File: config.mk
export PLATFORM = ihp-sg13g2
export DESIGN_NAME = uart_r
export DESIGN_NICKNAME = d
export VERILOG_FILES = /design/src/rtl/uart_r.sv
export SDC_FILE = /design/constraint.sdc
export NUM_CORES = 1
export LEC_CHECK = 0
export ABC_AREA = 1
export CAP_MARGIN = 10
export CORE_UTILIZATION = 55
export CTS_BUF_LIST = sg13g2_buf_4 sg13g2_buf_8
export CTS_CLUSTER_DIAMETER = 60
export DETAILED_ROUTE_END_ITERATION = 6
export DONT_BUFFER_PORTS = 1
export PLACE_DENSITY = 0.75
export REMOVE_ABC_BUFFERS = 1
export SLEW_MARGIN = 20
export SYNTH_ARGS = -nofsm -noshare
export SYNTH_HDL_FRONTEND = slang
export SYNTH_SLANG_ARGS = --single-unit
export TNS_END_PERCENT = 10
File: constraint.sdc
create_clock -name clk -period 1.7 [get_ports clk]
set_input_delay 0.34 -clock clk [delete_from_list [all_inputs] [get_ports clk]]
set_output_delay 0.34 -clock clk [all_outputs]
set_load 0.05 [all_outputs]
File: src/rtl/uart_r.sv
// uart_r: UART receiver for a one-bit-per-clock serial link.
// Frame format: start bit 0, D_WIDTH data bits LSB first, stop bit 1.
// Good words are presented on a valid/ready output register.
// Optional macro UART_R_SYNC_EN: when defined, rx passes through a two-flop
// synchroniser before sampling. This adds two cycles of latency from the pin.
module uart_r #(
  parameter int D_WIDTH = 14,
  parameter int C_WIDTH = 5
) (
  input  logic               clk,
  input  logic               rst,
  input  logic               rx,
  input  logic               rx_ready,
  output logic [D_WIDTH-1:0] rx_data,
  output logic               rx_valid,
  output logic               rx_busy,
  output logic               rx_frame_err,
  output logic               rx_overrun
);

  localparam logic [1:0] IDLE      = 2'd0;
  localparam logic [1:0] DATA      = 2'd1;
  localparam logic [1:0] STOP      = 2'd2;
  localparam logic [1:0] WAIT_IDLE = 2'd3;

  localparam logic [C_WIDTH-1:0] LAST_BIT = C_WIDTH'(D_WIDTH - 1);

  logic               rx_s;
  logic [1:0]         state_reg, state_next;
  logic [C_WIDTH-1:0] cnt_reg, cnt_next;
  logic [D_WIDTH-1:0] shift_reg, shift_next;
  logic [D_WIDTH-1:0] data_reg, data_next;
  logic               valid_reg, valid_next;
  logic               busy_reg, busy_next;
  logic               err_reg, err_next;
  logic               ovr_reg, ovr_next;

`ifdef UART_R_SYNC_EN
  logic [1:0] sync_reg;

  // Two-flop synchroniser. It resets to the idle line level so that reset
  // release is not mistaken for a start bit.
  always_ff @(posedge clk or negedge rst) begin
    if (!rst) sync_reg <= 2'b11;
    else      sync_reg <= {sync_reg[0], rx};
  end

  assign rx_s = sync_reg[1];
`else
  assign rx_s = rx;
`endif

  // Frame FSM together with the output handshake.
  // Consuming a word and completing a new good frame can happen on the same
  // edge; in that case the new word wins and valid stays high.
  always_comb begin
    state_next = state_reg;
    cnt_next   = cnt_reg;
    shift_next = shift_reg;
    data_next  = data_reg;
    valid_next = valid_reg;
    busy_next  = busy_reg;
    err_next   = 1'b0;
    ovr_next   = 1'b0;

    if (valid_reg && rx_ready) valid_next = 1'b0;

    case (state_reg)
      IDLE: begin
        if (!rx_s) begin
          state_next = DATA;
          cnt_next   = '0;
          busy_next  = 1'b1;
        end
      end
      DATA: begin
        shift_next = {rx_s, shift_reg[D_WIDTH-1:1]};
        if (cnt_reg == LAST_BIT) state_next = STOP;
        else                     cnt_next   = cnt_reg + 1'b1;
      end
      STOP: begin
        busy_next = 1'b0;
        if (rx_s) begin
          state_next = IDLE;
          if (!valid_reg || rx_ready) begin
            data_next  = shift_reg;
            valid_next = 1'b1;
          end else begin
            ovr_next = 1'b1;
          end
        end else begin
          err_next   = 1'b1;
          state_next = WAIT_IDLE;
        end
      end
      WAIT_IDLE: begin
        // A held-low line (break) must return high before a new start bit
        // can be recognised.
        if (rx_s) state_next = IDLE;
      end
      default: state_next = IDLE;
    endcase
  end

  // State registers. Asynchronous reset abandons any frame in progress
  // without raising an error pulse.
  always_ff @(posedge clk or negedge rst) begin
    if (!rst) begin
      state_reg <= IDLE;
      cnt_reg   <= '0;
      shift_reg <= '0;
      data_reg  <= '0;
      valid_reg <= 1'b0;
      busy_reg  <= 1'b0;
      err_reg   <= 1'b0;
      ovr_reg   <= 1'b0;
    end else begin
      state_reg <= state_next;
      cnt_reg   <= cnt_next;
      shift_reg <= shift_next;
      data_reg  <= data_next;
      valid_reg <= valid_next;
      busy_reg  <= busy_next;
      err_reg   <= err_next;
      ovr_reg   <= ovr_next;
    end
  end

  assign rx_data      = data_reg;
  assign rx_valid     = valid_reg;
  assign rx_busy      = busy_reg;
  assign rx_frame_err = err_reg;
  assign rx_overrun   = ovr_reg;

endmodule

# --- Word level (Yosys, flattened, before mapping) ---
# Cells that the tools add are included.
classes:
  div: 0
  bitwise_logic: 0
  shifts: 0
  multipliers: 0
  n_reduce_logical: 10
  n_eq_ne: 8
  add_sub_neg: 1
  order_cmp: 0
  mux: 19
ops:
  columns: ["cell", "n"]
  rows:
  - ["$mux 1", 10]
  - ["$mux 5", 2]
  - ["$pmux 5 s2", 1]
  - ["$reduce_and 3->1", 3]
  - ["$mux 2", 4]
  - ["$ne 2x2->1 const B", 4]
  - ["$pmux 2 s4", 1]
  - ["$add 5x1->5 const B", 1]
  - ["$eq 5x4->1 const B", 1]
  - ["$eq 2x2->1 const B", 2]
  - ["$reduce_bool 2->1", 2]
  - ["$eq 2x1->1 const B", 1]
  - ["$logic_not 2->1", 1]
  - ["$pmux 1 s2", 1]
  - ["$reduce_and 2->1", 1]
  - ["$logic_and 1x1->1", 1]
  - ["$logic_not 1->1", 1]
  - ["$logic_or 1x1->1", 1]
totals:
  elab_cells: 46
  latch_bits: 0
  romBits: 0
  n_memories: 0
  reg_bits: 39
  ramBits: 0
  output_inout_bits: 18
  input_bits: 4

# --- Logic depth before layout (Yosys ltp) ---
# Gate-level depths: netlist of the first run.
logic_depth:
  ltp_word: 5
  depth_mapped: 7
  depth_no_buf: 7

# --- Least setup slack after synthesis of the first run ---
# Ideal clock, no wire load.
synth_path:
  kind: "in2reg"
  start: "input port rx"
  end: "register data_reg[10] (netlist: rx_data[10])"
  required_ns: 1.578
  path_buffers: 1
  arrival_ns: 0.785
  setup_time_ns: 0.122
  path_slack_ns: 0.793
  cell_stages: 6
  path_cell_list: "inv_4 > nor3_2 > nand2_2 > buf_8 > nand2_1 > o21ai_1"
synth_via:
  elab_chain_cells: 1
synth_rtl:
  columns: ["item", "line", "rtl"]
  rows:
  - ["start, declared", "12", "input logic rx,"]
  - ["$reduce_and 3->1 (no source line)", null, null]
  - ["end signal, assigned", "121", "data_reg <= data_next;"]
  - ["end, declared", "32", "logic [D_WIDTH-1:0] data_reg, data_next;"]
# Every way passes these cells.
# A chain may end at the register's enable or synchronous reset.

# --- Worst setup path after layout of the first run ---
layout_path:
  start: "register valid_reg (netlist: rx_valid)"
  end: "register data_reg[5] (netlist: rx_data[5])"
layout_via:
  elab_chain_cells: 3
layout_rtl:
  columns: ["item", "line", "rtl"]
  rows:
  - ["start, declared", "33", "logic valid_reg, valid_next;"]
  - ["start signal, assigned", "122", "valid_reg <= valid_next;"]
  - ["$logic_not 1->1", "85", "if (!valid_reg || rx_ready) begin"]
  - ["$logic_or 1x1->1", "85", null]
  - ["$reduce_and 3->1 (no source line)", null, null]
# Every way passes these cells.

==> results of run 1 <==
-- kinds of logic after synthesis --
| family | share of synthesized area |
|---|---|
| AO/OA/AOI/OAI | 0.112 |
| flip-flops | 0.650 |
| AND/OR/NAND/NOR | 0.159 |
| XOR/XNOR | 0.0148 |
| buffers and inverters | 0.0654 |
-- metal layers --
metal / GRT usage / up-vias
Metal1: - / 575
Metal2: 0.130 / 490
Metal3: 0.0772 / 6
Metal4: 0 / 0
Metal5: 0 / -
-- area by class of cell --
class | count | area share
clock inverter | 1 | 0.00178
multi-input combinational | 99 | 0.274
inverter | 20 | 0.0391
sequential | 39 | 0.624
timing repair buffer | 8 | 0.0190
clock buffer | 9 | 0.0427
-- through the flow --
step	power [mW]	worst slack, ps	instances
5_1_grt	3.41	605	176
4_1_cts	3.26	693	176
3_3_place_gp	2.83	732	166
2_1_floorplan	2.67	676	158
3_5_place_dp	2.87	700	166
6_report	3.23	694	176
-- worst max-delay path: cells and delay by family (launching register included) --
kind / cells / cell delay [ps]
and+or+nand+nor: 3 / 330
AOI/OAI and AO/OA: 1 / 50
buffers and inverters: 1 / 170
DFF: 1 / 320
-- worst paths after layout --
check                                           end  slack [ps]  cells after the start                     start
max                          rx_data[5]$_DFFE_PN0P_         690                      5        rx_valid$_DFF_PN0_
max in group asynchronous    rx_data[2]$_DFFE_PN0P_        1450                      0                       rst
min in group asynchronous    cnt_reg[0]$_DFFE_PN0P_         220                      0                       rst
min reg2reg                shift_reg[8]$_DFFE_PN0P_         300                      2  shift_reg[8]$_DFFE_PN0P_
max reg2reg                  rx_data[5]$_DFFE_PN0P_         690                      5        rx_valid$_DFF_PN0_
min                          rx_frame_err$_DFF_PN0_         180                      1                        rx
-- synthesized netlist by cell type, drive strengths merged --
cell type	n
nor3	3
o21ai	31
xor2	2
buf	5
nor2b	1
xnor2	1
nand2b	2
a21oi	4
nor2	5
inv	20
nand2	49
dfrbpq	39
a22oi	1
-- power groups by stage --
| stage | sequential [mW] | combinational (mW) | clock [mW] |
|---|---|---|---|
| after floorplan | 2.23 | 0.438 | 0 |
| after global placement | 2.29 | 0.535 | 0 |
| after detailed placement | 2.30 | 0.570 | 0 |
| after CTS | 2.29 | 0.575 | 0.393 |
| after global routing | 2.32 | 0.661 | 0.431 |
| final | 2.28 | 0.570 | 0.381 |
==> results.ini, run 1 <==
[die]
io_pins = 22
start_util = 0.596
die-area_sq_um = 11700
tap_cells = 0
die_x_um = 108
core_area_sq_um = 4930
die_y_um = 108
rows = 18

[finish]
multi_input_area_sq_um = 838
diodes = 0
final_cell_mix = nand2_1, dfrbpq_1, o21ai_1
area_growth_pct = 4.13
drive_gt1_frac = 0.0852
fillers = 236
final_nets = 181
final_util = 0.621
seqCellArea_sq_um = 1910
final_common_cell = nand2_1
final_cell_area_sq_um = 3060

[outcome]
run_status = completed

[yosys]
ys_warn_count = 1
synth.top_cell.area_share = 0.650
syn-cell-area_sq_um = 2940
seq_area_frac_synth = 0.650
synth_top_area_cell = dfrbpq_1
synth.avg_cell_area_sq_um = 18.0
synthTopCellsByArea = dfrbpq_1, nand2_1, o21ai_1
syn_inst = 163
synth_cell_types = 19
ys_seq_elements = 39

[critical_path]
start_kind = flop
crit_slowest_cell = dfrbpq_1
cp_data_required_time_ps = 1780
critPathMaxFanout = 8
crit_arrival_ps = 1080
critPathCaptureType = flop
path_class = reg2reg
slowest_delay_ps = 320
crit_chain = nand2b_1 -> nand2_2 -> buf_1 -> nand2_1 -> o21ai_1

[power]
combPwrFrac = 0.177
switching_share = 0.306
power_density_nw_per_um2 = 1050
leakage_nw = 135
p_int_mw = 2.24
p_sw_mw = 0.988
clock_power_share = 0.118
p_seq_frac = 0.705
irDropWorstVdd_uv = 3540

[clocking]
cts-root-buf = buf_4
numCtsBuffers = 9
clkSinkCount = 39
htree_levels = 3
cts_resized = 0
ctsHoldBuffers = 0
cts_tree = done
clock_path_buffers = 2
cts_setup_buffers = 0
clkTransAtPathRegs_ps = 40
insertion_delay_ps = 220

[placed_design]
finalWeightedCongestion = 0.474
portBuffers = 0
place_hpwl_um = 2850
dpl_cell_area_sq_um = 2930

[drt]
wl_metal3_um = 1690
drtPass1Iterations = 4
wl_metal2_um = 2180
via_count = 1071
route.metal4.wl_um = 25
highest_layer = Metal4
ant_nets = 0
vias_per_cell = 6.09
wl_per_cell_um = 22.1
drt_iter0_drc = 63
drcViolationCount = 0
drt_wl_total_um = 3890

[timing]
worstMarginPinSlew_ps = 265
fin_crit_ps = 1010
drv_fanout = 0
setup_viol = 0
clock_skew_ps = 4.19
hold-worst-slack_ps = 178
tns_ps = 0
slew_viol_final = 0
min_period_over_period = 0.592
relSlewSlack = 0.894
hold_viol = 0
rsz0062_at_grt = false
fmaxAchievable_ghz = 0.994

[min_path]
holdCritPathClass = in2reg

[global_routing]
grt_antenna_before_repair = 0
grt_pass1_wl_um = 6540
grt_overflow = 0
grt_pass1_vias = 1086
grt_max_degree = 40
grt_use_total = 0.0501

[flow_run]
drv_cap = 0

Power figures use the tool's default switching activity.
==> run 2: changes to the inputs <==
--- a/config.mk
+++ b/config.mk
@@ -5,14 +5,14 @@
 export SDC_FILE = /design/constraint.sdc
 export NUM_CORES = 1
 export LEC_CHECK = 0
-export ABC_AREA = 1
+export ABC_AREA = 0
 export CAP_MARGIN = 10
 export CORE_UTILIZATION = 55
 export CTS_BUF_LIST = sg13g2_buf_4 sg13g2_buf_8
 export CTS_CLUSTER_DIAMETER = 60
 export DETAILED_ROUTE_END_ITERATION = 6
 export DONT_BUFFER_PORTS = 1
-export PLACE_DENSITY = 0.75
+export PLACE_DENSITY = 0.78
 export REMOVE_ABC_BUFFERS = 1
 export SLEW_MARGIN = 20
 export SYNTH_ARGS = -nofsm -noshare
==> constraint.sdc (replaced) <==
create_clock -name clk -period 0.9 [get_ports clk]
set_input_delay 0.18 -clock clk [delete_from_list [all_inputs] [get_ports clk]]
set_output_delay 0.18 -clock clk [all_outputs]
set_load 0.05 [all_outputs]
==> run 2 against run 1 <==
  * Critical endpoint is now rx_data[3]$_DFFE_PN0P_
  * Sequential share of layout area fell by 3.3 points
  * Non-clock buffer count rose by 19
  * Highest routed layer unchanged
  * Count of clock-buffer cells in the layout did not move
  * Clock skew rose by 3.5 ps
  * Hold slack got worse by 150 ps
  * Final cell count fell by 15%
  * Final area rose by 5.8%
==> results.ini, run 2 <==
[outcome]
run_status = completed

[flow_run]
drv_cap = 0  ; unchanged

[yosys]
synth_ff_type = dfrbpq_1
ys_warn_count = 1  ; unchanged
seq_area_frac_synth = 0.652  ; +0.00200
syn_inst = 117  ; -28%
synth_cell_types = 21  ; +2
yosysMostFrequentCell = dfrbpq_1
synth.avg_cell_area_sq_um = 25.1  ; +39%
synth.top_cell.area_share = 0.652  ; +0.00200
synth_compound_area_frac = 0.0248  ; -0.0869
synth-xor-area-share = 0  ; -0.0148
ys_seq_elements = 39  ; unchanged
synth_top_area_cell = dfrbpq_1
synth_comb_area_leader = multiplexers
synthMuxAreaShare = 0.183  ; +0.183
syn-cell-area_sq_um = 2930  ; -0.31%
synthTopCellsByArea = dfrbpq_1, mux2_1, mux2_2
yosys.area_share.simple = 0.103  ; -0.0558
synth_common_cells = dfrbpq_1, mux2_1, nand3_1

[clocking]
cts_tree = done
clkTransAtPathRegs_ps = 50  ; about the same
clock_path_buffers = 2  ; unchanged
numCtsBuffers = 9  ; unchanged
htree_levels = 3  ; unchanged
insertion_delay_ps = 220  ; about the same
cts_setup_buffers = 0  ; unchanged
clkSinkCount = 39  ; unchanged
cts-root-buf = buf_4

[finish]
drive_gt1_frac = 0.154  ; +0.0691
fillers = 221  ; -6.4%
area_growth_pct = 10.5
final_common_cell = dfrbpq_1
diodes = 0  ; unchanged
multi_input_area_sq_um = 920  ; +9.7%
final_nets = 154  ; -15%
final_cell_mix = dfrbpq_1, mux2_1, buf_1
seqCellArea_sq_um = 1910  ; +0.19%

[drt]
drt_iter0_drc = 75  ; +19%
wl_per_cell_um = 26.9  ; +21%
drtPass1Iterations = 4  ; unchanged
ant_nets = 0  ; unchanged
drt_wl_total_um = 4000  ; +2.8%
vias_per_cell = 6.47  ; +6.3%
via_count = 964  ; -10%
drcViolationCount = 0  ; unchanged

[critical_path]
critPathMaxFanout = 7  ; -1
r2r_slack_ps = 10  ; -680 ps
crit_chain = nand3b_1 -> nor2b_2 -> buf_8 -> mux2_2
critPathCaptureType = flop
path_buf_inv = 1  ; unchanged
crit_arrival_ps = 990  ; -90 ps
crit_slowest_cell = dfrbpq_2
start_kind = flop
crit_family = simple AND/OR/NAND/NOR gates
slowest_delay_ps = 190  ; -130 ps
path_class = reg2reg
cp_data_required_time_ps = 1000  ; -780 ps

[timing]
worstMarginPinSlew_ps = 229  ; -36.0 ps
tns_ps = 0  ; unchanged
relSlewSlack = 0.909  ; +0.0144
setup_viol = 0  ; unchanged
fmaxAchievable_ghz = 1.13  ; +14%
hold_viol = 0  ; unchanged
fin_crit_ps = 885  ; -121 ps
clock_skew_ps = 7.66  ; +3.47 ps
rsz0062_at_grt = true
min_period_over_period = 0.984  ; +0.392
drv_fanout = 0  ; unchanged
slew_viol_final = 0  ; unchanged

[power]
leakage_nw = 128  ; -5.5%
irDropWorstVdd_uv = 9160  ; +160%
finalPower_mw = 6.45  ; +100%
power_density_nw_per_um2 = 1990  ; +89%

[die]
die_x_um = 108  ; -0.10%
io_pins = 22  ; unchanged
start_util = 0.595  ; -0.00184
die_y_um = 108  ; -0.10%
die-area_sq_um = 11700  ; -0.20%
tap_cells = 0  ; unchanged
core_area_sq_um = 4930  ; unchanged
rows = 18  ; unchanged

[global_routing]
grt_use_total = 0.0533  ; +0.00319
grt_antenna_before_repair = 0  ; unchanged
grt_overflow = 0  ; unchanged
grt_max_degree = 40  ; unchanged
grt_pass1_wl_um = 6830  ; +4.4%
grt_pass1_vias = 1054  ; -2.9%

[min_path]
holdCritPathClass = in2reg

[placed_design]
place_hpwl_um = 2820  ; -0.92%
portBuffers = 0  ; unchanged
finalWeightedCongestion = 0.464  ; -2.0%

==> run 2: kinds of logic (layout without fill, tap and decap cells) <==
logic type	count (synthesis)	count (layout)
compound gates	8	8
buf+inv	10	42
flops	39	39
simple gates	31	31
mux	29	29
==> run 2: cell type report <==
type,instances,area share
multi-input combinational,68,0.284
sequential,39,0.591
clock buffer,9,0.0403
inverter,5,0.00840
clock inverter,1,0.00168
timing repair buffer,27,0.0750
==> run 2: final timing paths <==
kind,start,endpoint,depth (start not counted)
hold reg to reg,rx_valid$_DFF_PN0_,rx_overrun$_DFF_PN0_,2
setup reg to reg,state_reg[0]$_DFFE_PN0P_,rx_data[3]$_DFFE_PN0P_,4
hold / removal,rx,state_reg[0]$_DFFE_PN0P_,1
max in group asynchronous,rst,rx_data[3]$_DFFE_PN0P_,0
min in group asynchronous,rst,cnt_reg[1]$_DFFE_PN0P_,0
setup / recovery,state_reg[0]$_DFFE_PN0P_,rx_data[3]$_DFFE_PN0P_,4
==> run 2: layer usage <==
layer / wire [um] / track usage / vias up
Metal1: - / - / 505
Metal2: 2220 / 0.145 / 445
Metal3: 1710 / 0.0776 / 14
Metal4: 72 / 0 / 0
Metal5: 0 / 0 / -
==> run 2: power breakdown <==
group / internal, mW / switching [mW] / total (mW)
logic: 0.861 / 1.03 / 1.89
clock network: 0.369 / 0.375 / 0.744
registers: 3.46 / 0.348 / 3.81
total: 4.69 / 1.75 / 6.45
==> run 2: through the flow <==
stage	area [sq um]	utilization	setup WS (ps)	cells	hold WS, ps
6_report	3240	0.657	14.6	149	26.1
5_1_grt	3240	0.657	-56.3	149	14.8
4_1_cts	3210	0.650	-1.96	148	11.3
3_5_place_dp	3060	0.621	-1.70	138	247
3_3_place_gp	3060	0.621	46.6	138	242
2_1_floorplan	2850	-	-228	112	236
==> run 2: timing repair <==
item                                    4_1_cts  5_1_grt
endpoints found under the setup margin        7       21
endpoints found under the hold margin         0        1
pin swaps                                     0        1
resized for setup                             1        5
hold buffers                                  0        1
